File: config.mk
export PLATFORM = ihp-sg13g2
export DESIGN_NAME = mem_access_cntrl
export DESIGN_NICKNAME = d
export VERILOG_FILES = /design/src/rtl/mem_access_cntrl.sv
export SDC_FILE = /design/constraint.sdc
export NUM_CORES = 1
export LEC_CHECK = 0
export ABC_CLOCK_PERIOD_IN_PS = 2700
export BUFFER_PORTS_ARGS = -buffer_cell sg13g2_buf_2
export CORE_ASPECT_RATIO = 0.8
export CORE_UTILIZATION = 50
export CTS_CLUSTER_SIZE = 5
export DETAILED_ROUTE_END_ITERATION = 8
export PLACE_DENSITY = 0.76
export SYNTH_ARGS = -nofsm -noshare
export SYNTH_HDL_FRONTEND = slang
export SYNTH_SLANG_ARGS = --single-unit
File: constraint.sdc
create_clock -name clk_i -period 2.7 [get_ports clk_i]
set_input_delay 0.54 -clock clk_i [delete_from_list [all_inputs] [get_ports clk_i]]
set_output_delay 0.54 -clock clk_i [all_outputs]
set_load 0.005 [all_outputs]
File: src/rtl/mem_access_cntrl.sv
// MEM-stage data-memory access controller: turns a load/store into a req/gnt/rvalid
// transaction, stalls the pipeline until it completes and returns lane-aligned load data.
module mem_access_cntrl #(
  parameter int unsigned MAX_WAIT = 16,
  parameter int unsigned CNT_W    = 8
) (
  input  logic        clk_i,
  input  logic        rst_ni,
  input  logic        valid_i,
  input  logic        is_load_i,
  input  logic        is_store_i,
  input  logic [1:0]  size_i,
  input  logic [31:0] addr_i,
  input  logic [31:0] wdata_i,
  input  logic        flush_i,
  output logic        dmem_req_o,
  output logic        dmem_we_o,
  output logic [3:0]  dmem_be_o,
  output logic [31:0] dmem_addr_o,
  output logic [31:0] dmem_wdata_o,
  input  logic        dmem_gnt_i,
  input  logic        dmem_rvalid_i,
  input  logic [31:0] dmem_rdata_i,
  output logic        stall_o,
  output logic        done_o,
  output logic [31:0] rdata_o,
  output logic        misaligned_o,
  output logic        timeout_o
);

  typedef enum logic [2:0] {S_IDLE, S_REQ, S_WAIT, S_DONE, S_DRAIN} state_e;

  state_e           state_q;
  logic [CNT_W-1:0] cnt_q;
  logic [1:0]       lane_q;
  logic             req_q, we_q, done_q, mis_q, to_q;
  logic [3:0]       be_q;
  logic [31:0]      addr_q, wdata_q, rdata_q;
  logic             mem_op, misaligned, expired;

  function automatic logic [3:0] be_f(input logic [1:0] size, input logic [1:0] lane);
    case (size)
      2'b00:   be_f = 4'b0001 << lane;
      2'b01:   be_f = 4'b0011 << {lane[1], 1'b0};
      default: be_f = 4'b1111;
    endcase
  endfunction

  function automatic logic [31:0] wdata_f(input logic [1:0] size, input logic [31:0] wd);
    case (size)
      2'b00:   wdata_f = {4{wd[7:0]}};
      2'b01:   wdata_f = {2{wd[15:0]}};
      default: wdata_f = wd;
    endcase
  endfunction

  function automatic logic mis_f(input logic [1:0] size, input logic [1:0] lane);
    mis_f = ((size == 2'b01) && lane[0]) || (size[1] && (lane != 2'b00));
  endfunction

  assign mem_op     = valid_i & (is_load_i | is_store_i) & ~flush_i;
  assign misaligned = mis_f(size_i, addr_i[1:0]);
  // Counter covers REQ and WAIT together; >= keeps a late grant from escaping the budget.
  assign expired    = (cnt_q >= CNT_W'(MAX_WAIT - 1));

  always_ff @(posedge clk_i) begin
    if (!rst_ni) begin
      state_q <= S_IDLE;
      cnt_q   <= '0;
      lane_q  <= '0;
      req_q   <= 1'b0;
      we_q    <= 1'b0;
      be_q    <= '0;
      addr_q  <= '0;
      wdata_q <= '0;
      rdata_q <= '0;
      done_q  <= 1'b0;
      mis_q   <= 1'b0;
      to_q    <= 1'b0;
    end else begin
      done_q <= 1'b0;
      mis_q  <= 1'b0;
      to_q   <= 1'b0;
      case (state_q)
        S_IDLE: begin
          if (mem_op) begin
            if (misaligned) begin
              mis_q <= 1'b1;
            end else begin
              state_q <= S_REQ;
              cnt_q   <= '0;
              req_q   <= 1'b1;
              we_q    <= is_store_i;
              be_q    <= be_f(size_i, addr_i[1:0]);
              addr_q  <= {addr_i[31:2], 2'b00};
              wdata_q <= is_store_i ? wdata_f(size_i, wdata_i) : '0;
              lane_q  <= addr_i[1:0];
            end
          end
        end
        S_REQ: begin
          cnt_q <= cnt_q + CNT_W'(1);
          if (dmem_gnt_i) begin
            req_q <= 1'b0;
            if (flush_i) begin
              state_q <= we_q ? S_IDLE : S_DRAIN;
            end else if (we_q) begin
              state_q <= S_DONE;
              done_q  <= 1'b1;
            end else begin
              state_q <= S_WAIT;
            end
          end else if (flush_i) begin
            req_q   <= 1'b0;
            state_q <= S_IDLE;
          end else if (expired) begin
            req_q   <= 1'b0;
            state_q <= S_IDLE;
            to_q    <= 1'b1;
            rdata_q <= '0;
          end
        end
        S_WAIT: begin
          cnt_q <= cnt_q + CNT_W'(1);
          if (dmem_rvalid_i) begin
            state_q <= flush_i ? S_IDLE : S_DONE;
            if (!flush_i) begin
              rdata_q <= dmem_rdata_i >> {lane_q, 3'b000};
              done_q  <= 1'b1;
            end
          end else if (flush_i) begin
            state_q <= S_DRAIN;
          end else if (expired) begin
            state_q <= S_IDLE;
            to_q    <= 1'b1;
            rdata_q <= '0;
          end
        end
        S_DONE:  state_q <= S_IDLE;
        S_DRAIN: if (dmem_rvalid_i) state_q <= S_IDLE;
        default: state_q <= S_IDLE;
      endcase
    end
  end

  always_comb begin
    stall_o = 1'b0;
    case (state_q)
      S_IDLE:                  stall_o = mem_op & ~misaligned;
      S_REQ, S_WAIT, S_DRAIN:  stall_o = 1'b1;
      default:                 stall_o = 1'b0;
    endcase
  end

  assign dmem_req_o   = req_q;
  assign dmem_we_o    = we_q;
  assign dmem_be_o    = be_q;
  assign dmem_addr_o  = addr_q;
  assign dmem_wdata_o = wdata_q;
  assign done_o       = done_q;
  assign rdata_o      = rdata_q;
  assign misaligned_o = mis_q;
  assign timeout_o    = to_q;

endmodule

==> impl_metrics.py, run 1 <==
metrics = {
    "power_and_ir_drop": {
        "p_clk_frac": 0.474,
        "swShare": 0.169,
        "power_frac_comb": 0.062,
        "peakVddDrop_v": 0.00849,
        "cellPowerDensity_mw_per_mm2": 333,
        "intPower_uw": 4280,
        "power.leakage_uw": 0.519,
        "pwr-share-seq": 0.464,
        "power.switching_uw": 873,
        "power_uw": 5150,
    },
    "placement": {
        "portBuffers": 209,
        "dpl.hpwl_mm": 21.5,
        "gp_congestion": 0.572,
    },
    "clock_tree": {
        "insertion_delay_ns": 0.36,
        "ctsRootBufferMaster": "buf_8",
        "clock_path_buffers": 3,
        "ctsResizeCount": 0,
        "clock-sinks": 116,
        "clk_pin_slew_worst_paths_ns": 0.02,
        "cts_tree": "built",
        "cts_hold_buffers": 0,
        "cts_made_buffers": 49,
        "cts_htree_levels": 5,
        "cts_setup_buffers": 0,
    },
    "route": {
        "firstDrtPassIters": 4,
        "via_per_inst": 5.46,
        "wl_metal2_mm": 14.0,
        "routed-wl-metal4_um": 604,
        "drt-total-wl_mm": 26.6,
        "wire_per_inst_um": 24.8,
        "drt-initial-drc-count": 277,
        "drc": 0,
        "ant_nets": 0,
        "dr_total_vias": 5867,
        "wl_metal3_mm": 12.0,
    },
    "synthesis": {
        "synth_comb_area_leader": "simple AND/OR/NAND/NOR gates",
        "synth_area_per_cell_um2": 16.6,
        "synth_area_mm2": 0.0112,
        "yosys.area.top_type": "dfrbpq_1",
        "synth_top_area_frac": 0.506,
        "synth_mux_area_frac": 0.0775,
        "syn_inst": 677,
        "yosys_warnings": 1,
        "synth_seq_area_share": 0.506,
        "synthSimpleGateAreaFrac": 0.190,
        "synthTopCellsByArea": "dfrbpq_1 51%, o21ai_1 8.6%, mux2_1 7.8%",
        "synthXorXnorAreaFrac": 0.00775,
        "synth.distinct_cells": 33,
        "synth-main-ff-cell": "dfrbpq_1",
        "synth-seq-cells": 116,
        "synth_compound_area_frac": 0.139,
    },
    "worst_setup_path": {
        "crit_end": "stall_o",
        "crit_arrival_ns": 1.49,
        "worst-path-stages": 7,
        "worstPathMaxFanout": 8,
        "path_delay_family": "compound AO/OA/AOI/OAI gates",
        "cp_num_buf_inv": 3,
        "reg2reg_depth": 7,
        "cp_slowest_stage_delay_ns": 0.21,
        "startpoint_type": "primary input",
        "end_kind": "output port",
        "regToRegEndpoint": "dmem_wdata_o[18]$_SDFFE_PN0P_",
        "worstSetupPathType": "in2out",
        "critPathLaunch": "size_i[1]",
        "required_ns": 2.16,
        "worstPathCellList": "buf_2 > buf_1 > a21oi_1 > or2_1 > a21o_1 > a21o_1 > buf_2",
        "r2r-start": "state_q[2]$_SDFFE_PN0P_",
        "critPathSlowestCell": "or2_1",
        "rrSetupSlack_ns": 1.10,
    },
    "floorplan": {
        "die_h_um": 169,
        "rows": 35,
        "die_area_mm2": 0.0343,
        "die_w_um": 203,
        "tap_cells": 0,
        "coreArea_mm2": 0.0221,
        "initial_core_util": 0.508,
        "ioPinCount": 212,
    },
    "cells_and_area": {
        "multiInputGateArea_mm2": 0.00466,
        "num_antenna_cells": 0,
        "drive_gt1_frac": 0.246,
        "layout.cells.most_common_list": "211 x buf_2, 116 x dfrbpq_1, 116 x tiehi",
        "fillerInstances": 1069,
        "area_growth_syn_to_layout_pct": 37.5,
        "nets": 1171,
        "layout_commonest_cell": "buf_2",
        "seqCellArea_mm2": 0.00568,
    },
    "sta": {
        "hold_viol": 0,
        "max_freq_mhz": 493,
        "worst_pin_slew_ns": 0.406,
        "fin_worst_skew_ns": 0.00759,
        "slew_headroom": 0.838,
        "drv_fanout": 1,
        "setup_violations": 0,
        "rsz0062_at_grt": "no",
        "finalSetupTns_ns": 0,
        "final_max_slew_viol_count": 0,
        "fin_crit_sh": 0.751,
        "post-route-min-period_ns": 2.03,
    },
    "job": {
        "drv_cap": 0,
    },
    "global_route": {
        "antenna_found_initial": 0,
        "grtUsageTotal": 0.103,
        "grt_start_max_net_pins": 17,
        "overflow": 0,
        "grt_pass1_wl_mm": 40.7,
        "grt_pass1_vias": 6246,
    },
    "status": {
        "status": "complete, but fails checks",
        "violations": "fanout limit",
    },
    "worst_hold_path": {
        "hold_class": "reg2reg",
        "min_path_cells": 2,
    },
}
==> cell usage after synthesis (all sizes together), types with 2 or more instances <==
library cell	instances
a21o	3
a21oi	48
a221oi	2
a22oi	9
and2	2
and4	3
buf	67
dfrbpq	116
inv	40
mux2	48
nand2	51
nand2b	20
nand3	54
nand3b	10
nand4	36
nor2	13
nor2b	4
nor3	14
nor4	6
o21ai	106
or2	14
or3	2
xnor2	5
==> worst min-delay path by stage <==
stage,slack [ns],to,start
floorplan,0.27,dmem_req_o$_SDFFE_PN0P_,dmem_req_o$_SDFFE_PN0P_
global placement,0.28,rdata_o[15]$_SDFFE_PN0P_,rdata_o[15]$_SDFFE_PN0P_
detailed placement,0.29,rdata_o[24]$_SDFFE_PN0P_,rdata_o[24]$_SDFFE_PN0P_
CTS,0.29,rdata_o[5]$_SDFFE_PN0P_,rdata_o[5]$_SDFFE_PN0P_
global route,0.31,dmem_wdata_o[20]$_SDFFE_PN0P_,dmem_wdata_o[20]$_SDFFE_PN0P_
finish,0.29,rdata_o[13]$_SDFFE_PN0P_,rdata_o[13]$_SDFFE_PN0P_
==> stage by stage <==
| stage | utilization | setup slack, ns | cells | cell area, um2 | hold slack (ns) |
|---|---|---|---|---|---|
| 5_1_grt | 0.699 | 0.564 | 1075 | 15500 | 0.307 |
| 3_5_place_dp | 0.628 | 0.604 | 1014 | 13900 | 0.286 |
| 2_1_floorplan | - | 0.968 | 793 | 12100 | 0.272 |
| 3_3_place_gp | 0.628 | 0.699 | 1014 | 13900 | 0.281 |
| 6_report | 0.699 | 0.672 | 1075 | 15500 | 0.290 |
| 4_1_cts | 0.699 | 0.650 | 1075 | 15500 | 0.293 |
==> routing by layer <==
metal / vias to the layer above / part of all wire / GRT usage
Metal5: - / 0 / 0
Metal4: 0 / 0.023 / 0.00146
Metal3: 116 / 0.45 / 0.167
Metal2: 2615 / 0.52 / 0.255
Metal1: 3136 / - / -
==> flip-flops by register name (all words and copies together) (netlist names) <==
register	count
cnt_q	8
dmem_addr_o	30
dmem_be_o	4
dmem_req_o	1
dmem_wdata_o	32
dmem_we_o	1
done_o	1
lane_q	2
misaligned_o	1
rdata_o	32
state_q	3
timeout_o	1
==> power groups by stage <==
stage                     Sequential, uW  Combinational (uW)  Clock, uW
final                               2390                 321       2440
after global routing                2390                 352       2570
after CTS                           2390                 314       2470
after detailed placement            2410                 313          0
after global placement              2410                 311          0
after floorplan                     2400                 191          0
==> cell type report <==
cell class,count,area share
Clock inverter,12,0.00423
Tie cell,118,0.0554
Multi-Input combinational cell,452,0.301
Timing Repair Buffer,288,0.160
Inverter,40,0.0141
Clock buffer,49,0.0973
Sequential cell,116,0.368
==> cell families (layout without fill, tap and decap cells) <==
family | Yosys count | after routing
xor gates and xnor gates | 6 | 6
DFF | 116 | 116
buffers and inverters | 107 | 389
AOI/OAI and AO/OA | 168 | 168
other | 2 | 118
muxes | 48 | 48
and+or+nand+nor | 230 | 230
==> worst min-delay path: cells and delay by family (launching register included) <==
kind / cells / cell delay (ns)
AO/OA/AOI/OAI: 1 / 0.05
flip-flops: 1 / 0.17
AND/OR/NAND/NOR: 1 / 0.04
Power figures use the tool's default switching activity.
==> run 2: changes to the inputs <==
--- a/config.mk
+++ b/config.mk
@@ -5,7 +5,7 @@
 export SDC_FILE = /design/constraint.sdc
 export NUM_CORES = 1
 export LEC_CHECK = 0
-export ABC_CLOCK_PERIOD_IN_PS = 2700
+export ABC_CLOCK_PERIOD_IN_PS = 2100
 export BUFFER_PORTS_ARGS = -buffer_cell sg13g2_buf_2
 export CORE_ASPECT_RATIO = 0.8
 export CORE_UTILIZATION = 50
==> constraint.sdc (replaced) <==
create_clock -name clk_i -period 2.1 [get_ports clk_i]
set_input_delay 0.42 -clock clk_i [delete_from_list [all_inputs] [get_ports clk_i]]
set_output_delay 0.42 -clock clk_i [all_outputs]
set_load 0.005 [all_outputs]
==> run 2 against run 1 <==
  * The run still ends with fanout limit unresolved
  * Routed wire length is 2.5% higher
  * Sequential share of layout area decreased by 0.14 points
  * Via count increased by 2.8%
  * Clock power increased by 30%
  * First-iteration DRC count increased by 66%
  * Die area unchanged
  * Core utilization is 0.26 points higher
  * Critical path type is now reg2out
==> impl_metrics.py, run 2 (synthesis results as in run 1) <==
metrics = {
    "route": {
        "wire_per_inst_um": 25.2,
        "drt-total-wl_mm": 27.3,
        "ant_nets": 0,
        "firstDrtPassIters": 5,
        "drt-initial-drc-count": 460,
        "via_per_inst": 5.57,
        "drc": 0,
        "dr_total_vias": 6029,
    },
    "sta": {
        "post-route-min-period_ns": 1.93,
        "finalSetupTns_ns": 0,
        "fin_worst_skew_ns": 0.00486,
        "fin_crit_sh": 0.920,
        "worst_pin_slew_ns": 0.327,
        "setup_violations": 0,
        "max_freq_mhz": 518,
        "final_max_slew_viol_count": 0,
        "slew_headroom": 0.870,
        "drv_fanout": 1,
        "hold_viol": 0,
        "holdWs_ns": 0.238,
        "rsz0062_at_grt": "no",
    },
    "worst_setup_path": {
        "end_kind": "output port",
        "crit_top_cell": "a21o_1",
        "worstPathMaxFanout": 8,
        "crit_arrival_ns": 1.51,
        "cp_num_buf_inv": 2,
        "startpoint_type": "register",
        "worstSetupPathType": "reg2out",
        "cp_slowest_stage_delay_ns": 0.25,
        "required_ns": 1.68,
        "worstPathCellList": "buf_1 > xnor2_1 > nor2_1 > a21o_1 > a21o_1 > buf_2",
        "path_delay_family": "compound AO/OA/AOI/OAI gates",
        "critPathSlowestCell": "xnor2_1",
    },
    "clock_tree": {
        "insertion_delay_ns": 0.36,
        "ctsResizeCount": 0,
        "cts_hold_buffers": 0,
        "cts_made_buffers": 49,
        "cts_htree_levels": 5,
        "clock-sinks": 116,
        "ctsRootBufferMaster": "buf_8",
        "cts_setup_buffers": 0,
        "cts_tree": "built",
        "clk_pin_slew_worst_paths_ns": 0.02,
        "clock_path_buffers": 3,
    },
    "cells_and_area": {
        "num_antenna_cells": 0,
        "layout_commonest_cell": "buf_2",
        "layout.cells.most_common_list": "211 x buf_2, 116 x dfrbpq_1, 116 x tiehi",
        "area_growth_syn_to_layout_pct": 38.1,
        "drive_gt1_frac": 0.244,
        "nets": 1179,
    },
    "global_route": {
        "grt_pass1_vias": 6292,
        "antenna_found_initial": 0,
        "overflow": 0,
        "grt_start_max_net_pins": 17,
        "grtUsageTotal": 0.106,
        "grt_pass1_wl_mm": 41.8,
    },
    "job": {
        "drv_cap": 0,
    },
    "floorplan": {
        "ioPinCount": 212,
        "die_area_mm2": 0.0343,
        "coreArea_mm2": 0.0221,
        "die_w_um": 203,
        "tap_cells": 0,
        "rows": 35,
        "initial_core_util": 0.508,
        "die_h_um": 169,
    },
    "worst_hold_path": {
        "hold_class": "in2reg",
    },
    "power_and_ir_drop": {
        "power.leakage_uw": 0.516,
        "power_uw": 6660,
        "peakVddDrop_v": 0.00461,
        "cellPowerDensity_mw_per_mm2": 429,
    },
    "placement": {
        "dpl.hpwl_mm": 21.8,
        "portBuffers": 209,
        "gp_congestion": 0.570,
    },
    "status": {
        "status": "complete, but fails checks",
        "violations": "fanout limit",
    },
}
-- run 2: cell count changes in the layout (fill, tap and decap cells not counted), sizes merged --
cell / change
buf: +8
-- run 2: final cells by class --
| type | count | area [um2] |
|---|---|---|
| Clock buffer | 49 | 1500 |
| Clock inverter | 12 | 65.3 |
| Fill cell | 1074 | 6590 |
| Inverter | 40 | 218 |
| Multi-Input combinational cell | 452 | 4660 |
| Sequential cell | 116 | 5680 |
| Tie cell | 118 | 856 |
| Timing Repair Buffer | 296 | 2530 |
-- run 2: path summary, 6_finish.rpt --
check             slack [ns]                      endpoint  cells past startpoint                    start
hold / removal          0.24  dmem_addr_o[26]$_SDFFE_PN0P_                      3               addr_i[26]
hold reg to reg         0.29       rdata_o[6]$_SDFFE_PN0P_                      2  rdata_o[6]$_SDFFE_PN0P_
setup / recovery        0.17                       stall_o                      6  state_q[1]$_SDFFE_PN0P_
setup reg to reg        0.56  dmem_addr_o[27]$_SDFFE_PN0P_                      7  state_q[1]$_SDFFE_PN0P_
-- run 2: report_power, final --
group / internal (uW) / switching, uW
Clock: 2270 / 896
Combinational: 181 / 242
Sequential: 3050 / 17.1
-- run 2: metrics by stage --
| stage | util | instance area (um2) | setup WS (ns) | std cells |
|---|---|---|---|---|
| final | 0.702 | 15500 | 0.169 | 1083 |
| after global routing | 0.702 | 15500 | 0.0530 | 1083 |
| after CTS | 0.702 | 15500 | 0.143 | 1083 |
| after detailed placement | 0.631 | 13900 | 0.329 | 1022 |
| after global placement | 0.631 | 13900 | 0.396 | 1022 |
| after floorplan | - | 12100 | 0.608 | 793 |
-- run 2: layer usage --
metal	wire length (um)	vias up	share of wire	track usage
Metal2	14200	2726	0.52	0.261
Metal5	13	-	0.00048	0
Metal1	-	3148	-	-
Metal3	12300	153	0.45	0.171
Metal4	829	2	0.030	0.000795
-- run 2: worst reg2reg max path: cells and delay by family (launching register included) --
| kind | cells | stage delay (ns) |
|---|---|---|
| AOI/OAI and AO/OA | 1 | 0.09 |
| buffers and inverters | 3 | 0.58 |
| and+or+nand+nor | 3 | 0.56 |
| DFF | 1 | 0.19 |
==> run 3: changes to the inputs <==
--- a/config.mk
+++ b/config.mk
@@ -8,10 +8,10 @@
 export ABC_CLOCK_PERIOD_IN_PS = 2100
 export BUFFER_PORTS_ARGS = -buffer_cell sg13g2_buf_2
 export CORE_ASPECT_RATIO = 0.8
-export CORE_UTILIZATION = 50
+export CORE_UTILIZATION = 53
 export CTS_CLUSTER_SIZE = 5
 export DETAILED_ROUTE_END_ITERATION = 8
-export PLACE_DENSITY = 0.76
+export PLACE_DENSITY = 0.8
 export SYNTH_ARGS = -nofsm -noshare
 export SYNTH_HDL_FRONTEND = slang
 export SYNTH_SLANG_ARGS = --single-unit
==> run 3 against run 2 <==
  * The run still ends with fanout limit unresolved
  * Worst hold slack got worse by 0.0025 ns
  * Sequential share of layout area rose by 0.073 points
  * Die area is 4.6% lower
  * Final cell count fell by 0.37%
  * Maximum frequency up 6.3%
  * Via count down 0.63%
  * Register-to-register slack got worse by 0.07 ns
  * Sequential power is essentially flat
  * Count of clock-buffer cells in the layout is the same
  * Largest power group unchanged
==> impl_metrics.py, run 3 (synthesis results as in run 1) <==
metrics = {
    "status": {
        "status": "complete, but fails checks",
        "violations": "fanout limit",
    },
    "cells_and_area": {
        "num_antenna_cells": 0,
        "area_growth_syn_to_layout_pct": 37.8,
        "fin_cells": 1079,
        "nets": 1175,
        "layout.cells.most_common_list": "210 x buf_2, 116 x dfrbpq_1, 116 x tiehi",
        "layout_commonest_cell": "buf_2",
        "drive_gt1_frac": 0.244,
    },
    "clock_tree": {
        "cts_setup_buffers": 0,
        "clk_pin_slew_worst_paths_ns": 0.02,
        "insertion_delay_ns": 0.36,
        "cts_tree": "built",
        "cts_htree_levels": 5,
        "cts_made_buffers": 49,
        "cts_hold_buffers": 0,
        "clock-sinks": 116,
        "ctsRootBufferMaster": "buf_8",
        "clock_path_buffers": 3,
        "ctsResizeCount": 0,
    },
    "worst_setup_path": {
        "critPathSlowestCell": "and4_1",
        "worstPathMaxFanout": 7,
        "end_kind": "output port",
        "crit_top_cell": "a21o_1",
        "required_ns": 1.68,
        "cp_slowest_stage_delay_ns": 0.24,
        "rrSetupSlack_ns": 0.49,
        "startpoint_type": "register",
        "crit_arrival_ns": 1.40,
        "worstPathCellList": "buf_1 > nor2_2 > and4_1 > a21o_1 > a21o_1 > buf_2",
        "cp_num_buf_inv": 2,
        "path_delay_family": "simple AND/OR/NAND/NOR gates",
        "worstSetupPathType": "reg2out",
        "regToRegEndpoint": "dmem_wdata_o[29]$_SDFFE_PN0P_",
        "reg2reg_depth": 8,
        "r2r-start": "state_q[0]$_SDFFE_PN0P_",
    },
    "power_and_ir_drop": {
        "p_clk_frac": 0.475,
        "power.leakage_uw": 0.445,
        "power_frac_comb": 0.063,
        "intPower_uw": 5500,
        "swShare": 0.171,
        "power.switching_uw": 1140,
        "pwr-share-seq": 0.462,
        "cellPowerDensity_mw_per_mm2": 429,
        "peakVddDrop_v": 0.00464,
    },
    "job": {
        "drv_cap": 0,
    },
    "global_route": {
        "grt_pass1_wl_mm": 41.6,
        "overflow": 0,
        "grt_start_max_net_pins": 17,
        "grt_pass1_vias": 6291,
        "antenna_found_initial": 0,
        "grtUsageTotal": 0.111,
    },
    "floorplan": {
        "die_h_um": 165,
        "coreArea_mm2": 0.0209,
        "tap_cells": 0,
        "die_area_mm2": 0.0327,
        "rows": 34,
        "ioPinCount": 212,
        "die_w_um": 198,
        "initial_core_util": 0.539,
    },
    "route": {
        "wl_metal2_mm": 14.6,
        "drt-initial-drc-count": 313,
        "drt-total-wl_mm": 27.2,
        "via_per_inst": 5.55,
        "drc": 0,
        "ant_nets": 0,
        "firstDrtPassIters": 5,
        "dr_total_vias": 5991,
        "routed-wl-metal4_um": 953,
        "wl_metal3_mm": 11.7,
        "wire_per_inst_um": 25.3,
    },
    "sta": {
        "setup_violations": 0,
        "worst_slack_ns": 0.283,
        "post-route-min-period_ns": 1.82,
        "rsz0062_at_grt": "no",
        "finalSetupTns_ns": 0,
        "fin_worst_skew_ns": 0.00348,
        "holdWs_ns": 0.235,
        "hold_viol": 0,
        "slew_headroom": 0.849,
        "max_freq_mhz": 550,
        "fin_crit_sh": 0.865,
        "worst_pin_slew_ns": 0.379,
        "drv_fanout": 1,
        "final_max_slew_viol_count": 0,
    },
    "placement": {
        "dpl.hpwl_mm": 21.7,
        "pre_cts_slack_ns": 0.353,
        "gp_congestion": 0.593,
        "dp.cells": 1018,
        "portBuffers": 209,
    },
    "worst_hold_path": {
        "worstHoldStart": "addr_i[9]",
        "min_path_cells": 3,
        "hold_end": "dmem_addr_o[9]$_SDFFE_PN0P_",
        "hold_class": "in2reg",
    },
}
run 3: worst max path at each step:
stage | start | endpoint | depth (start not counted)
6_report | state_q[0]$_SDFFE_PN0P_ | stall_o | 6
5_1_grt | state_q[0]$_SDFFE_PN0P_ | stall_o | 6
4_1_cts | state_q[0]$_SDFFE_PN0P_ | stall_o | 6
3_5_place_dp | flush_i | dmem_wdata_o[29]$_SDFFE_PN0P_ | 8
3_3_place_gp | size_i[1] | dmem_addr_o[25]$_SDFFE_PN0P_ | 8
2_1_floorplan | size_i[1] | stall_o | 7
run 3: tightest hold or removal path, delay by kind of cell:
| kind | cells | cell delay, ns |
|---|---|---|
| compound gates | 1 | 0.05 |
| simple gates | 1 | 0.03 |
| buf+inv | 1 | 0.06 |
run 3: per-layer routing:
layer	track usage	vias up	share of wire
Metal1	-	3137	-
Metal5	0	-	0
Metal4	0.00295	0	0.035
Metal2	0.283	2696	0.54
Metal3	0.171	158	0.43
run 3: final cells by class:
type	instances	area (um2)
multi-input combinational	452	4660
sequential	116	5680
inverter	40	218
tie	118	856
clock inverter	12	65.3
timing repair buffer	292	2500
clock buffer	49	1500
fill	937	5370
run 3: metrics by stage:
step / power [uW] / instance area [um2] / utilization
after floorplan: 3330 / 12100 / -
after global placement: 3490 / 13900 / 0.667
after detailed placement: 3500 / 13900 / 0.667
after CTS: 6660 / 15500 / 0.743
after global routing: 6840 / 15500 / 0.743
final: 6640 / 15500 / 0.743
run 3: power groups by stage:
stage / clock [uW] / combinational [uW] / sequential, uW
floorplan: 0 / 245 / 3090
global placement: 0 / 401 / 3090
detailed placement: 0 / 407 / 3090
CTS: 3180 / 409 / 3070
global route: 3300 / 459 / 3070
finish: 3150 / 417 / 3070
